`config.mk`:
```
export PLATFORM = asap7
export DESIGN_NAME = pipeline_ctrl
export DESIGN_NICKNAME = d
export VERILOG_FILES = /design/src/rtl/cpu_types_pkg.sv /design/src/rtl/hazard_detect.sv /design/src/rtl/pipeline_ctrl.sv
export SDC_FILE = /design/constraint.sdc
export NUM_CORES = 1
export LEC_CHECK = 0
export CORE_AREA = 0.8 0.8 4.9 5.1
export CORNER = WC
export CTS_CLUSTER_SIZE = 25
export DETAILED_ROUTE_END_ITERATION = 16
export DIE_AREA = 0 0 5.7 5.9
export DONT_BUFFER_PORTS = 1
export HOLD_SLACK_MARGIN = 2.0
export PLACE_DENSITY = 0.49
export SLEW_MARGIN = 40
export SYNTH_ARGS = -nofsm -noshare
export SYNTH_HDL_FRONTEND = slang
export SYNTH_SLANG_ARGS = --single-unit
```
`constraint.sdc`:
```
# times in ps, capacitances in fF
create_clock -name CLK -period 830 [get_ports CLK]
set_clock_uncertainty 10 [all_clocks]
set_input_delay 83 -clock CLK [delete_from_list [all_inputs] [get_ports CLK]]
set_output_delay 83 -clock CLK [all_outputs]
set_load 5 [all_outputs]
```
`src/rtl/cpu_types_pkg.sv`:
```
// Shared CPU types: register index and pipeline sequencer state.
// Imported by pipeline_ctrl and hazard_detect.
package cpu_types_pkg;

  localparam int REGBITS = 5;

  typedef logic [REGBITS-1:0] regbits_t;

  typedef enum logic [1:0] {
    RUN    = 2'd0,
    DWAIT  = 2'd1,
    DDONE  = 2'd2,
    HALTED = 2'd3
  } pipe_state_t;

endpackage

```
`src/rtl/hazard_detect.sv`:
```
// Load-use hazard compare between the EX-stage load and ID sources.
// Purely combinational; register 0 never creates a hazard.
module hazard_detect
  import cpu_types_pkg::*;
#(
  parameter int REG_W = REGBITS
) (
  input  logic             ex_memread,
  input  logic [REG_W-1:0] ex_rt,
  input  logic [REG_W-1:0] id_rs,
  input  logic [REG_W-1:0] id_rt,
  output logic             loaduse
);

  logic rt_nz;
  logic hit;

  assign rt_nz   = |ex_rt;
  assign hit     = (ex_rt == id_rs) | (ex_rt == id_rt);
  assign loaduse = ex_memread & rt_nz & hit;

endmodule

```
`src/rtl/pipeline_ctrl.sv`:
```
// Pipeline register / PC sequencer with dmem completion tracking.
// Optional perf counters (stall_cnt, flush_cnt) under PIPE_PERF_EN.
module pipeline_ctrl
  import cpu_types_pkg::*;
#(
  parameter int REG_W = REGBITS,
  parameter int CNT_W = 32
) (
  input  logic             CLK,
  input  logic             RST,
  input  logic             ihit,
  input  logic             dhit,
  input  logic             mem_dren,
  input  logic             mem_dwen,
  input  logic             mem_halt,
  input  logic             ex_memread,
  input  logic [REG_W-1:0] ex_rt,
  input  logic [REG_W-1:0] id_rs,
  input  logic [REG_W-1:0] id_rt,
  input  logic             ex_pcsrc,
  output logic             pc_en,
  output logic             ifid_en,
  output logic             idex_en,
  output logic             exmem_en,
  output logic             memwb_en,
  output logic             ifid_flush,
  output logic             idex_flush,
  output logic             dmem_gate,
`ifdef PIPE_PERF_EN
  output logic [CNT_W-1:0] stall_cnt,
  output logic [CNT_W-1:0] flush_cnt,
`endif
  output logic             halt
);

  pipe_state_t state_q, state_d;
  logic        halt_q, halt_d;
  logic        memop;
  logic        advance;
  logic        loaduse;
  logic        bubble;
  logic        squash;

  hazard_detect #(
    .REG_W(REG_W)
  ) u_hazard (
    .ex_memread(ex_memread),
    .ex_rt     (ex_rt),
    .id_rs     (id_rs),
    .id_rt     (id_rt),
    .loaduse   (loaduse)
  );

  assign memop = mem_dren | mem_dwen;

  always_ff @(posedge CLK or posedge RST) begin
    if (RST) begin
      state_q <= RUN;
      halt_q  <= 1'b0;
    end else begin
      state_q <= state_d;
      halt_q  <= halt_d;
    end
  end

  always_comb begin
    advance   = 1'b0;
    state_d   = state_q;
    dmem_gate = 1'b0;
    unique case (state_q)
      RUN: begin
        dmem_gate = 1'b1;
        advance   = ihit & (~memop | dhit);
        if (memop & ~dhit)
          state_d = DWAIT;
        else if (memop & dhit & ~ihit)
          state_d = DDONE;
        else if (advance & mem_halt)
          state_d = HALTED;
      end
      DWAIT: begin
        dmem_gate = 1'b1;
        advance   = ihit & dhit;
        if (dhit & ihit)
          state_d = mem_halt ? HALTED : RUN;
        else if (dhit)
          state_d = DDONE;
      end
      DDONE: begin
        advance = ihit;
        if (ihit)
          state_d = mem_halt ? HALTED : RUN;
      end
      HALTED: begin
        advance = 1'b0;
      end
      default: begin
        state_d = RUN;
      end
    endcase
  end

  // A taken branch squashes the ID instruction, so its hazard is moot.
  assign squash = advance & ex_pcsrc;
  assign bubble = advance & ~ex_pcsrc & loaduse;
  assign halt_d = halt_q | (advance & mem_halt);

  always_comb begin
    pc_en      = advance & ~bubble;
    ifid_en    = advance & ~bubble;
    idex_en    = advance;
    exmem_en   = advance;
    memwb_en   = advance;
    ifid_flush = squash;
    idex_flush = squash | bubble;
  end

  assign halt = halt_q;

`ifdef PIPE_PERF_EN
  logic [CNT_W-1:0] stall_q, stall_d;
  logic [CNT_W-1:0] flush_q, flush_d;
  logic             stall_ev;

  assign stall_ev = (state_q != HALTED) & (~advance | bubble);

  always_comb begin
    stall_d = stall_q;
    flush_d = flush_q;
    if (stall_ev && stall_q != '1)
      stall_d = stall_q + 1'b1;
    if (squash && flush_q != '1)
      flush_d = flush_q + 1'b1;
  end

  always_ff @(posedge CLK or posedge RST) begin
    if (RST) begin
      stall_q <= '0;
      flush_q <= '0;
    end else begin
      stall_q <= stall_d;
      flush_q <= flush_d;
    end
  end

  assign stall_cnt = stall_q;
  assign flush_cnt = flush_q;
`endif

endmodule
```
# After elaboration in Yosys (flattened, before gate mapping)
# Index checks and enable logic that the tools add are counted.
# W data, S select, Z words.
dict set report totals {
  ff_bits 3
  inputBits 24
  word_cells 48
}
dict set report op_classes {
  n_reduce_logical 5
  mux 10
  bitwise 23
  eq_ne 8
}
# op n
set ops {}
lappend ops {{$mux W2} 7}
lappend ops {{$and A1 B1 Y1} 13}
lappend ops {{$eq A5 B5 Y1} 2}
lappend ops {{$pmux W2 S3} 1}
lappend ops {{$not A1 Y1} 5}
lappend ops {{$or A1 B1 Y1} 5}
lappend ops {{$reduce_or A5 Y1} 1}
lappend ops {{$eq A2 B2 Y1 const B} 2}
lappend ops {{$ne A4 B4 Y1 const B} 1}
lappend ops {{$pmux W1 S4} 1}
lappend ops {{$reduce_and A4 Y1} 1}
lappend ops {{$ne A3 B3 Y1 const B} 1}
lappend ops {{$reduce_bool A3 Y1} 1}
lappend ops {{$eq A2 B1 Y1 const B} 1}
lappend ops {{$logic_not A2 Y1} 1}
lappend ops {{$ne A2 B2 Y1 const B} 1}
lappend ops {{$reduce_or A2 Y1} 1}
lappend ops {{$mux W1} 1}

# Logic depth before layout (Yosys ltp)
# Gate-level depths: netlist (run 1).
dict set report depth {
  word_depth 9
  ltp_mapped 5
}

# Cells and area by module
# From an unflattened synthesis (run 1), not the netlist that was laid out.
dict set report unflattened {
  hier_cells 43
  area_unflattened_um2 5.759
}
# module area_per_inst_um2 cells_per_inst n_inst
set by_module_without_submodules {}
lappend by_module_without_submodules {pipeline_ctrl 3.485 28 1}
lappend by_module_without_submodules {hazard_detect 2.274 15 1}

# Least setup slack after synthesis (run 1)
# No wires, ideal clock.
dict set report synth_path {
  kind {register to output}
  start {register state_q[1]}
  end {output port pc_en}
  required_time_ps 737.0
  arrival_time_ps 379.0
  stages_incl_launch_ff 6
  setup_slack_ps 358.0
  cell_sequence {DFFASRHQNx1 OAI21x1 AO22x1 AND2x2 OA21x2 BUFx2}
}
dict set report synth_between {
  elab_chain_len 6
}
# item line_no
set synth_lines {}
lappend synth_lines {{start: declaration} pipeline_ctrl.sv:36} ;# pipe_state_t state_q, state_d;
lappend synth_lines {{start signal: assignment} pipeline_ctrl.sv:61} ;# state_q <= state_d;
lappend synth_lines {{$eq A2 B2 Y1, or another cell as far along} pipeline_ctrl.sv:70} ;# unique case (state_q)
lappend synth_lines {{$pmux W1 S4 (*)} pipeline_ctrl.sv:70}
lappend synth_lines {{net exmem_en} pipeline_ctrl.sv:24} ;# output logic exmem_en,
lappend synth_lines {{$and A1 B1 Y1 (2 in series)} pipeline_ctrl.sv:105} ;# assign bubble = advance & ~ex_pcsrc & loaduse;
lappend synth_lines {{$not A1 Y1} --}
lappend synth_lines {{$and A1 B1 Y1 (*)} --}
lappend synth_lines {{end: declaration} pipeline_ctrl.sv:21} ;# output logic pc_en,
# Mark *: on every way through the listed nets, which the timed path passes. The rest lies on a longest branch.

# Final worst setup path (run 1)
dict set report layout_path {
  start {register state_q[1]}
  end {output port ifid_en}
}
dict set report layout_between {
  elab_chain_len 6
}
# item line_no
set layout_lines {}
lappend layout_lines {{$eq A2 B2 Y1, or another cell as far along} pipeline_ctrl.sv:70}
lappend layout_lines {{$pmux W1 S4 (*)} pipeline_ctrl.sv:70}
lappend layout_lines {{net exmem_en} pipeline_ctrl.sv:24}
lappend layout_lines {{$and A1 B1 Y1 (2 in series)} pipeline_ctrl.sv:105}
lappend layout_lines {{$not A1 Y1} pipeline_ctrl.sv:110} ;# ifid_en = advance & ~bubble;
lappend layout_lines {{$and A1 B1 Y1 (*)} pipeline_ctrl.sv:110}
lappend layout_lines {{end: declaration} pipeline_ctrl.sv:22} ;# output logic ifid_en,
# Marks and branches as above.

==> summary.md, run 1 <==
| Metric | Value |
|---|---|
| Commonest non-fill, non-tap cell in the layout | XOR2x2 |
| All-Layer GR Usage | 4.60% |
| Hold depth | 1 |
| Pre-antenna DRT Iters | 2 |
| Layout cell share with drive strength beyond 1 | 41.3% |
| Final Hold Fails | 0 |
| Finished Cell Area | 6.50 um^2 |
| Largest net degree at the start of global routing | 7 |
| Vias in the first global route | 450 |
| Area of the core | 16.4 um^2 |
| Worst hold path class | in2reg |
| Maximum buffer depth of the clock tree | 2 |
| Final non-filler cell total | 76 |
| Worst-path clk slew | 15 ps |
| Transition time of the tightest slew-check pin | 155 ps |
| Chip Width | 5.70 um |
| Register-to-register setup slack | 427 ps |
| RR Startpoint | state_q[1]$_DFFE_PP0P_ |
| Post-DR wirelength/cell | 1.50 um |
| Seq pwr share | 24.4% |
| Crit path buf inv count | 0 |
| Sequential fraction of the synthesis area | 21.1% |
| Outcome | finished clean |
| Worst Path Max Fanout | 6 |
| Layout Nets | 71 |
| CTS Buf Count | 3 |
| Slew headroom | 51.5% |
| Worst VDD drop | 0.478 mV |
| Placed cells | 71 |
| Gr ovfl total | 0 |
| Delay-heaviest family, CP | compound AO/OA/AOI/OAI gates |
| Ranking of synthesized cells by area | XOR2x2, DFFASRHQNx1, OR5x1 |
| RSZ-0062 raised after global routing | no |
| Detailed-route DRC error count | 0 |
| Fmax achieved | 1.84 GHz |
| GPL Wtd Cong | 0.512 |
| Die H | 5.90 um |
| Crit end category | primary output |
| M3 Wirelength | 47 um |
| M4 wire length | 15 um |
| Synth Warn # | 1 |
| Count of cell types in the netlist | 17 |
| Most frequent cells in the layout | XOR2x2, BUFx2, INVx1 |
| Worst path slowest cell | DFFASRHQNx1 |
| DP Worst Slack | 340 ps |
| Syn avg cell area | 0.128 um^2 |
| Fin crit period | 542 ps |
| Post-route ant nets | 0 |
| Worst path max stage delay | 148 ps |
| Hpwl dp | 102 um |
| Int Power | 7.94 uW |
| Total negative slack | 0 ps |
| DRT M2 WL | 30 um |
| Critical path cell sequence | OAI21x1 > AO22x1 > AND2x2 > OA21x2 |
| Synth Register Bits | 3 |
| ANT cells | 0 |
| Post-CTS Resized | 0 |
| Placed Area | 6.14 um^2 |
| Initial core utilization | 32.9% |
| CTS tree | done |
| Mapped Cells | 42 |
| Sw Share | 23.3% |
| Final Worst Setup Slack | 288 ps |
| CTS Sinks | 3 |
| Drt via density | 5.09 |
| Clock share of power | 52.3% |
| Final worst path period share | 65.3% |
| Area Growth Syn to Fin | 20.5% |
| Final setup viols | 0 |
| Row count | 15 |
| Top-Level Pins | 33 |
| Critical path required time | 737 ps |
| Critical path type | reg2out |
| Synth area leader | XOR2x2 |
| Startpoint Class | flop |
| Pwr dens | 1600 nW/um^2 |
| # Max-Cap Violations | 0 |
| H-tree depth | 1 |
| R2R depth | 4 |
| Hold_sp | mem_halt |
| First-pass GRT wire length | 190 um |
| Cell area after synthesis | 5.40 um^2 |
| Hold WS | 29.9 ps |
| Vias | 387 |
| Hold Path End | state_q[0]$_DFFE_PP0P_ |
| Yosys top cell area share | 29.7% |
| Die area | 33.6 um^2 |
| Clk root buf | BUFx2 |
| Leak pwr | 0.0585 uW |
| Worst reg2reg endpoint | halt$_DFF_PP0_ |
| Sw Pwr | 2.43 uW |
| Clock Latency Late Sink | 50 ps |
| Comb pwr share | 23.3% |
| Crit path arrival time | 449 ps |
| PortBufs | 0 |
| Slew Limit Fails | 0 |
| First DRT Iteration DRCs | 2 |
| Wirelength, routed | 114 um |
## flip-flops by register name, indices dropped and copies added (netlist names)
name,flops
state_q,2
halt,1
## power by group through the flow
stage,sequential (uW),combinational (uW),clock [uW]
2_1_floorplan,2.59,2.21,0
3_3_place_gp,2.59,2.26,0
3_5_place_dp,2.59,2.35,0
4_1_cts,2.55,2.36,5.55
5_1_grt,2.54,2.53,5.94
6_report,2.55,2.43,5.45
## layout make-up
class,instances,area [um^2]
Clock buffer,4,0.292
Inverter,4,0.175
Tie cell,3,0.131
Fill cell,88,9.90
Timing Repair Buffer,1,0.0729
Tap cell,30,0.875
Multi-Input combinational cell,31,3.82
Sequential cell,3,1.14
## cell usage after synthesis
cell type	instances
AND2x2	1
AOI22x1	1
AND3x1	2
TIEHIx1	1
BUFx2	3
OAI21x1	1
XOR2x2	10
OA21x2	3
AOI21x1	1
INVx1	4
NAND2x1	1
NOR2x1	3
AOI211x1	1
AO22x1	1
OR5x1	3
DFFASRHQNx1	3
AO21x1	3
## worst max-delay path by stage
| stage | startpoint | to | depth (start not counted) |
|---|---|---|---|
| 2_1_floorplan | state_q[1]$_DFFE_PP0P_ | pc_en | 5 |
| 3_3_place_gp | state_q[1]$_DFFE_PP0P_ | pc_en | 4 |
| 3_5_place_dp | state_q[1]$_DFFE_PP0P_ | pc_en | 4 |
| 4_1_cts | state_q[1]$_DFFE_PP0P_ | pc_en | 4 |
| 5_1_grt | state_q[1]$_DFFE_PP0P_ | ifid_en | 4 |
| 6_report | state_q[1]$_DFFE_PP0P_ | ifid_en | 4 |
## worst reg2reg max path, stage by stage, from the launching register on
cell	delay [ps]
DFFASRHQNx1	148
OAI21x1	34
AO22x1	43
AND2x2	86
AO21x1	50
## layer usage
metal / GRT usage [%] / part of all wire [%] / vias to the layer above
M1: - / - / 147
M2: 6.49 / 26 / 169
M3: 8.09 / 41 / 45
M4: 3.82 / 13 / 26
M5: 4.86 / 18 / 0
M6: 0 / 0 / 0
M7: 0 / 0 / -
## timing repair
action | 4_1_cts | 5_1_grt
hold endpoints to repair | 0 | 3
setup buffers | 0 | 0
hold buffers | 0 | 1
## through the flow
stage / power (uW) / utilization, %
6_report: 10.4 / 39.6
5_1_grt: 11.0 / 39.6
4_1_cts: 10.5 / 39.2
3_3_place_gp: 4.85 / 37.4
2_1_floorplan: 4.80 / -
3_5_place_dp: 4.94 / 37.4
## logic make-up (layout without fill, tap and decap cells)
group / count (synthesis) / count (layout) / synth area share (%)
AND/OR/NAND/NOR: 10 / 10 / 17.8
flip-flops: 3 / 3 / 21.1
buffers and inverters: 7 / 9 / 7.30
AO/OA/AOI/OAI: 11 / 11 / 23.2
other: 1 / 3 / 0.811
XOR/XNOR: 10 / 10 / 29.7
(Power assumes the default switching activity.)
==> run 2: changes to the inputs <==
- ABC_AREA: unset -> 1
- CORE_AREA: 0.8 0.8 4.9 5.1 -> unset
- CORE_MARGIN: unset -> 0.75
- CORE_UTILIZATION: unset -> 45
- DIE_AREA: 0 0 5.7 5.9 -> unset
- PLACE_DENSITY: 0.49 -> 0.62
- clock period: 830 -> 510 ps (I/O delays scaled with it)
==> summary.md, run 2 <==
| Metric | Value |
|---|---|
| Post-DR wirelength/cell | 1.21 um |
| Worst VDD drop | 2.04 mV |
| Post-CTS Resized | 0 |
| Pre-antenna DRT Iters | 2 |
| Top-Level Pins | 33 |
| Placed cells | 112 |
| Area Growth Syn to Fin | 18.9% |
| Max reg flops | 2 |
| Hpwl dp | 137 um |
| Total negative slack | 0 ps |
| Mapped Cells | 77 |
| Ys flop type | DFFASRHQNx1 |
| FFs w/ async S/R, synth | 100% |
| Worst Setup SP | state_q[0]$_DFFE_PP0P_ |
| Final Worst Setup Slack | 54.0 ps |
| Fin crit period | 456 ps |
| Largest net degree at the start of global routing | 7 |
| Final Hold Fails | 0 |
| Most frequent cells in the layout | INVx1, BUFx2, XOR2x2, NOR2x1, OAI21x1 |
| Crit end category | primary output |
| PortBufs | 0 |
| Critical path cell sequence | XOR2x2 > OAI21x1 > AOI21x1 > INVx1 > AOI21x1 > BUFx6f |
| R2R depth | 5 |
| First-pass GRT wire length | 243 um |
| Largest Register | state_q |
| Worst path max stage delay | 110 ps |
| Post-route ant nets | 0 |
| Final non-filler cell total | 119 |
| Sequential fraction of the synthesis area | 12.8% |
| Startpoint Class | flop |
| Transition time of the tightest slew-check pin | 96.4 ps |
| Critical path type | reg2out |
| Gr ovfl total | 0 |
| Worst hold path class | in2reg |
| Hold WS | 9.84 ps |
| Drt via density | 5.08 |
| Chip Width | 5.94 um |
| Outcome | finished clean |
| CP endpoint | pc_en |
| Synth area leader | XOR2x2 |
| Count of cell types in the netlist | 19 |
| # hold bufs at CTS | 3 |
| Vias in the first global route | 656 |
| Vias | 605 |
| Worst reg2reg endpoint | halt$_DFF_PP0_ |
| Maximum buffer depth of the clock tree | 2 |
| Most frequent CP cell | AOI21x1 |
| Clock Latency Late Sink | 50 ps |
| Count leader, synth | INVx1 |
| CTS Buf Count | 3 |
| Synth Register Bits | 3 |
| Layout cell share with drive strength beyond 1 | 40.2% |
| H-tree depth | 1 |
| Final worst path period share | 89.4% |
| Cell area after synthesis | 8.88 um^2 |
| RSZ-0062 raised after global routing | no |
| Synth Warn # | 1 |
| GPL Wtd Cong | 0.479 |
| CTS tree | done |
| Commonest non-fill, non-tap cell in the layout | INVx1 |
| Row count | 16 |
| Final setup viols | 0 |
| Slew Limit Fails | 0 |
| First DRT Iteration DRCs | 30 |
| Die H | 5.94 um |
| Placed Area | 10.0 um^2 |
| Layout Nets | 112 |
| Worst path slowest cell | DFFASRHQNx1 |
| Initial core utilization | 46.4% |
| CTS Sinks | 3 |
| Wirelength, routed | 144 um |
| Crit path arrival time | 395 ps |
| Worst-path clk slew | 14 ps |
| Clk root buf | BUFx2 |
| Fmax achieved | 2.19 GHz |
| ANT cells | 0 |
| Yosys top cell area share | 16.3% |
| RR Startpoint | state_q[0]$_DFFE_PP0P_ |
| Hold_sp | dhit |
| Worst Path Max Fanout | 5 |
| Leak pwr | 0.0981 uW |
| Pwr dens | 7170 nW/um^2 |
| Syn avg cell area | 0.115 um^2 |
| Slew headroom | 69.9% |
| Detailed-route DRC error count | 0 |
| Post-CTS Setup Bufs | 0 |
| Area of the core | 19.1 um^2 |
| Finished Cell Area | 10.6 um^2 |
| Register-to-register setup slack | 99 ps |
| All-Layer GR Usage | 5.74% |
| DP Worst Slack | 102 ps |
| Critical path required time | 449 ps |
| # Max-Cap Violations | 0 |
| Most instantiated cells after synthesis | INVx1, NOR2x1, XOR2x2, OAI21x1, XNOR2x2 |
| Ranking of synthesized cells by area | XOR2x2, DFFASRHQNx1, XNOR2x2 |
| Die area | 35.3 um^2 |
-- run 2: cell types whose count changed after synthesis, sizes merged, moves of 2 or more --
cell   previous run  this run
AND3              2         0
AO21              3         1
AOI21             1         5
INV               4        13
NAND2             1         5
NAND3             0         3
NOR2              3         9
OAI21             1         8
OR3               0         2
OR5               3         0
XNOR2             0         7
-- run 2: area by class of cell --
class	count	area (um^2)
clock buffer	4	0.292
fill	118	8.57
inverter	13	0.583
multi-input combinational	57	6.90
sequential	3	1.14
tap	32	0.933
tie	3	0.131
timing repair buffer	7	0.583
-- run 2: per-layer routing --
layer / GRT usage (%) / wire, um
M2: 9.79 / 48
M6: 0 / 0
M7: 0 / 0
M3: 10.6 / 62
M5: 2.82 / 11
M4: 5.30 / 22
-- run 2: worst min path at each step --
stage / endpoint / slack (ps) / depth (start not counted)
2_1_floorplan: halt$_DFF_PP0_ / 24 / 1
3_3_place_gp: state_q[1]$_DFFE_PP0P_ / 26 / 1
3_5_place_dp: state_q[1]$_DFFE_PP0P_ / 27 / 1
4_1_cts: state_q[0]$_DFFE_PP0P_ / 11 / 3
5_1_grt: state_q[0]$_DFFE_PP0P_ / 8 / 3
6_report: state_q[0]$_DFFE_PP0P_ / 10 / 3
-- run 2: cell families (layout without fill, tap and decap cells) --
kind of cell,Yosys count,after routing,share of synthesized area [%]
compound gates,18,18,22.8
flops,3,3,12.8
buf+inv,16,24,9.03
other cells,1,3,0.493
simple gates,23,23,25.9
xor+xnor,16,16,28.9
-- run 2: worst max-delay path, delay by kind of cell (launching register included) --
| kind | cells | cell delay [ps] |
|---|---|---|
| AO/OA/AOI/OAI | 3 | 97 |
| XOR/XNOR | 1 | 72 |
| buffers and inverters | 2 | 65 |
| flip-flops | 1 | 110 |
-- run 2: metrics by stage --
step                      utilization, %  power, uW
after CTS                           55.2       76.4
after global routing                55.2       79.9
after detailed placement            52.5       67.0
final                               55.2       75.7
after floorplan                        -       61.8
after global placement              52.5       66.6
-- run 2: report_power, final --
part	leakage [uW]	switching, uW	internal [uW]
clock network	0.00377	2.70	6.08
registers	0.00825	1.89	8.74
logic	0.0861	34.8	21.4
==> run 3: changes to the inputs <==
- BUFFER_PORTS_ARGS: unset -> -buffer_cell BUFx2_ASAP7_75t_R
- CELL_PAD_IN_SITES_DETAIL_PLACEMENT: unset -> 1
- CELL_PAD_IN_SITES_GLOBAL_PLACEMENT: unset -> 2
- CORE_MARGIN: 0.75 -> 2
- CORE_UTILIZATION: 45 -> 27
- DONT_BUFFER_PORTS: 1 -> unset
- PLACE_DENSITY: 0.62 -> 0.8
==> summary.md, run 3 (synthesis gave the netlist of run 2 again) <==
| Metric | Value |
|---|---|
| Outcome | finished clean |
| # hold bufs at CTS | 1 |
| Layout Nets | 138 |
| Max reg flops | 2 |
| # Max-Cap Violations | 0 |
| Worst path max stage delay | 110 ps |
| Most frequent CP cell | AOI21x1 |
| Critical path required time | 449 ps |
| Placed cells | 148 |
| Worst path slowest cell | DFFASRHQNx1 |
| Vias in the first global route | 815 |
| GPL Wtd Cong | 0.504 |
| Transition time of the tightest slew-check pin | 85.0 ps |
| Slew headroom | 73.4% |
| Post-route ant nets | 0 |
| Core Util, Final | 41.2% |
| Maximum buffer depth of the clock tree | 2 |
| CTS tree | done |
| Comb pwr share | 75.3% |
| Fmax achieved | 2.09 GHz |
| Row count | 20 |
| Delay-heaviest family, CP | flip-flops |
| All-Layer GR Usage | 3.01% |
| Clock share of power | 10.9% |
| Drt via density | 4.71 |
| Wirelength, routed | 219 um |
| Chip Width | 9.73 um |
| Crit path buf inv count | 2 |
| CTS Sinks | 3 |
| Sw Share | 52.1% |
| Final setup viols | 0 |
| Crit path arrival time | 418 ps |
| Top-Level Pins | 33 |
| H-tree depth | 1 |
| CTS Buf Count | 3 |
| Crit. path cell count | 6 |
| Post-DR wirelength/cell | 1.43 um |
| Int Power | 38.9 uW |
| Seq pwr share | 13.8% |
| Finished Cell Area | 12.6 um^2 |
| Post-CTS Setup Bufs | 0 |
| First DRT Iteration DRCs | 1 |
| Startpoint Class | flop |
| R2R depth | 4 |
| Area of the core | 30.6 um^2 |
| ANT cells | 0 |
| Vias | 720 |
| Most frequent cells in the layout | BUFx2, INVx1, XOR2x2, NOR2x1, OAI21x1 |
| Layout cell share with drive strength beyond 1 | 54.0% |
| Clock Latency Late Sink | 50 ps |
| Largest Register | state_q |
| M3 Wirelength | 104 um |
| Die H | 9.73 um |
| Pwr dens | 6450 nW/um^2 |
| PortBufs | 32 |
| M4 wire length | 39 um |
| Worst Path Max Fanout | 7 |
| First-pass GRT wire length | 365 um |
| Worst-path clk slew | 15 ps |
| Die area | 94.8 um^2 |
| Post-CTS Resized | 0 |
| Hpwl dp | 211 um |
| Critical path cell sequence | XOR2x2 > OAI21x1 > AOI21x1 > INVx1 > AOI21x1 > BUFx2 |
| Initial core utilization | 29.0% |
| Leak pwr | 0.123 uW |
| DRT M2 WL | 65 um |
| Final worst path period share | 93.9% |
| Detailed-route DRC error count | 0 |
| Slew Limit Fails | 0 |
| Largest net degree at the start of global routing | 8 |
| Placed Area | 12.2 um^2 |
| Gr ovfl total | 0 |
| Final Hold Fails | 0 |
| Fin crit period | 479 ps |
| Worst hold path class | in2async |
| Critical path type | reg2out |
| Final Worst Setup Slack | 31.3 ps |
| RSZ-0062 raised after global routing | no |
| Crit end category | primary output |
| Area Growth Syn to Fin | 42.0% |
| Clk root buf | BUFx2 |
| Final non-filler cell total | 153 |
| Tot Pwr | 81.4 uW |
| Worst VDD drop | 2.46 mV |
| Sw Pwr | 42.4 uW |
| Commonest non-fill, non-tap cell in the layout | BUFx2 |
| DP Worst Slack | 85.1 ps |
| Pre-antenna DRT Iters | 2 |
[run 3: changes by cell type in the layout (fill, tap and decap cells not counted), sizes merged]
cell	previous run	this run
BUF	11	37
[run 3: worst paths after layout]
check / end / start / slack (ps)
min: halt$_DFF_PP0_ / RST / 25
min reg2reg: halt$_DFF_PP0_ / halt$_DFF_PP0_ / 89
min in group CLK: halt$_DFF_PP0_ / mem_halt / 34
max in group asynchronous: state_q[0]$_DFFE_PP0P_ / RST / 450
max reg2reg: halt$_DFF_PP0_ / state_q[0]$_DFFE_PP0P_ / 164
max: pc_en / state_q[0]$_DFFE_PP0P_ / 31
[run 3: cell type report]
| class | count | area [um^2] |
|---|---|---|
| fill | 218 | 18.0 |
| inverter | 13 | 0.583 |
| timing repair buffer | 33 | 2.41 |
| multi-input combinational | 57 | 6.90 |
| tap | 40 | 1.17 |
| tie | 3 | 0.131 |
| clock buffer | 4 | 0.292 |
| sequential | 3 | 1.14 |
[run 3: power by group through the flow]
stage	clock network (uW)	logic (uW)	registers, uW
detailed placement	0	62.0	11.3
global route	9.48	64.6	11.5
floorplan	0	49.2	12.6
global placement	0	61.5	11.1
CTS	9.04	62.2	11.2
finish	8.88	61.3	11.2
[run 3: worst register-to-register path: cells and delay by family (launching register included)]
kind	cells	stage delay (ps)
compound gates	3	121
flops	1	110
xor+xnor	1	73
[run 3: per-stage QoR]
stage	hold WS, ps	setup TNS [ps]
2_1_floorplan	23.7	-5.33
3_3_place_gp	51.7	0
3_5_place_dp	51.9	0
4_1_cts	24.9	0
5_1_grt	24.2	0
6_report	25.2	0
[run 3: metal layers]
metal / vias to the layer above / part of all wire [%] / GRT usage [%]
M7: - / 0 / 0
M6: 0 / 0 / 0
M5: 0 / 4.1 / 1.10
M4: 16 / 18 / 3.45
M3: 43 / 47 / 5.92
M2: 354 / 30 / 4.41
M1: 307 / - / -
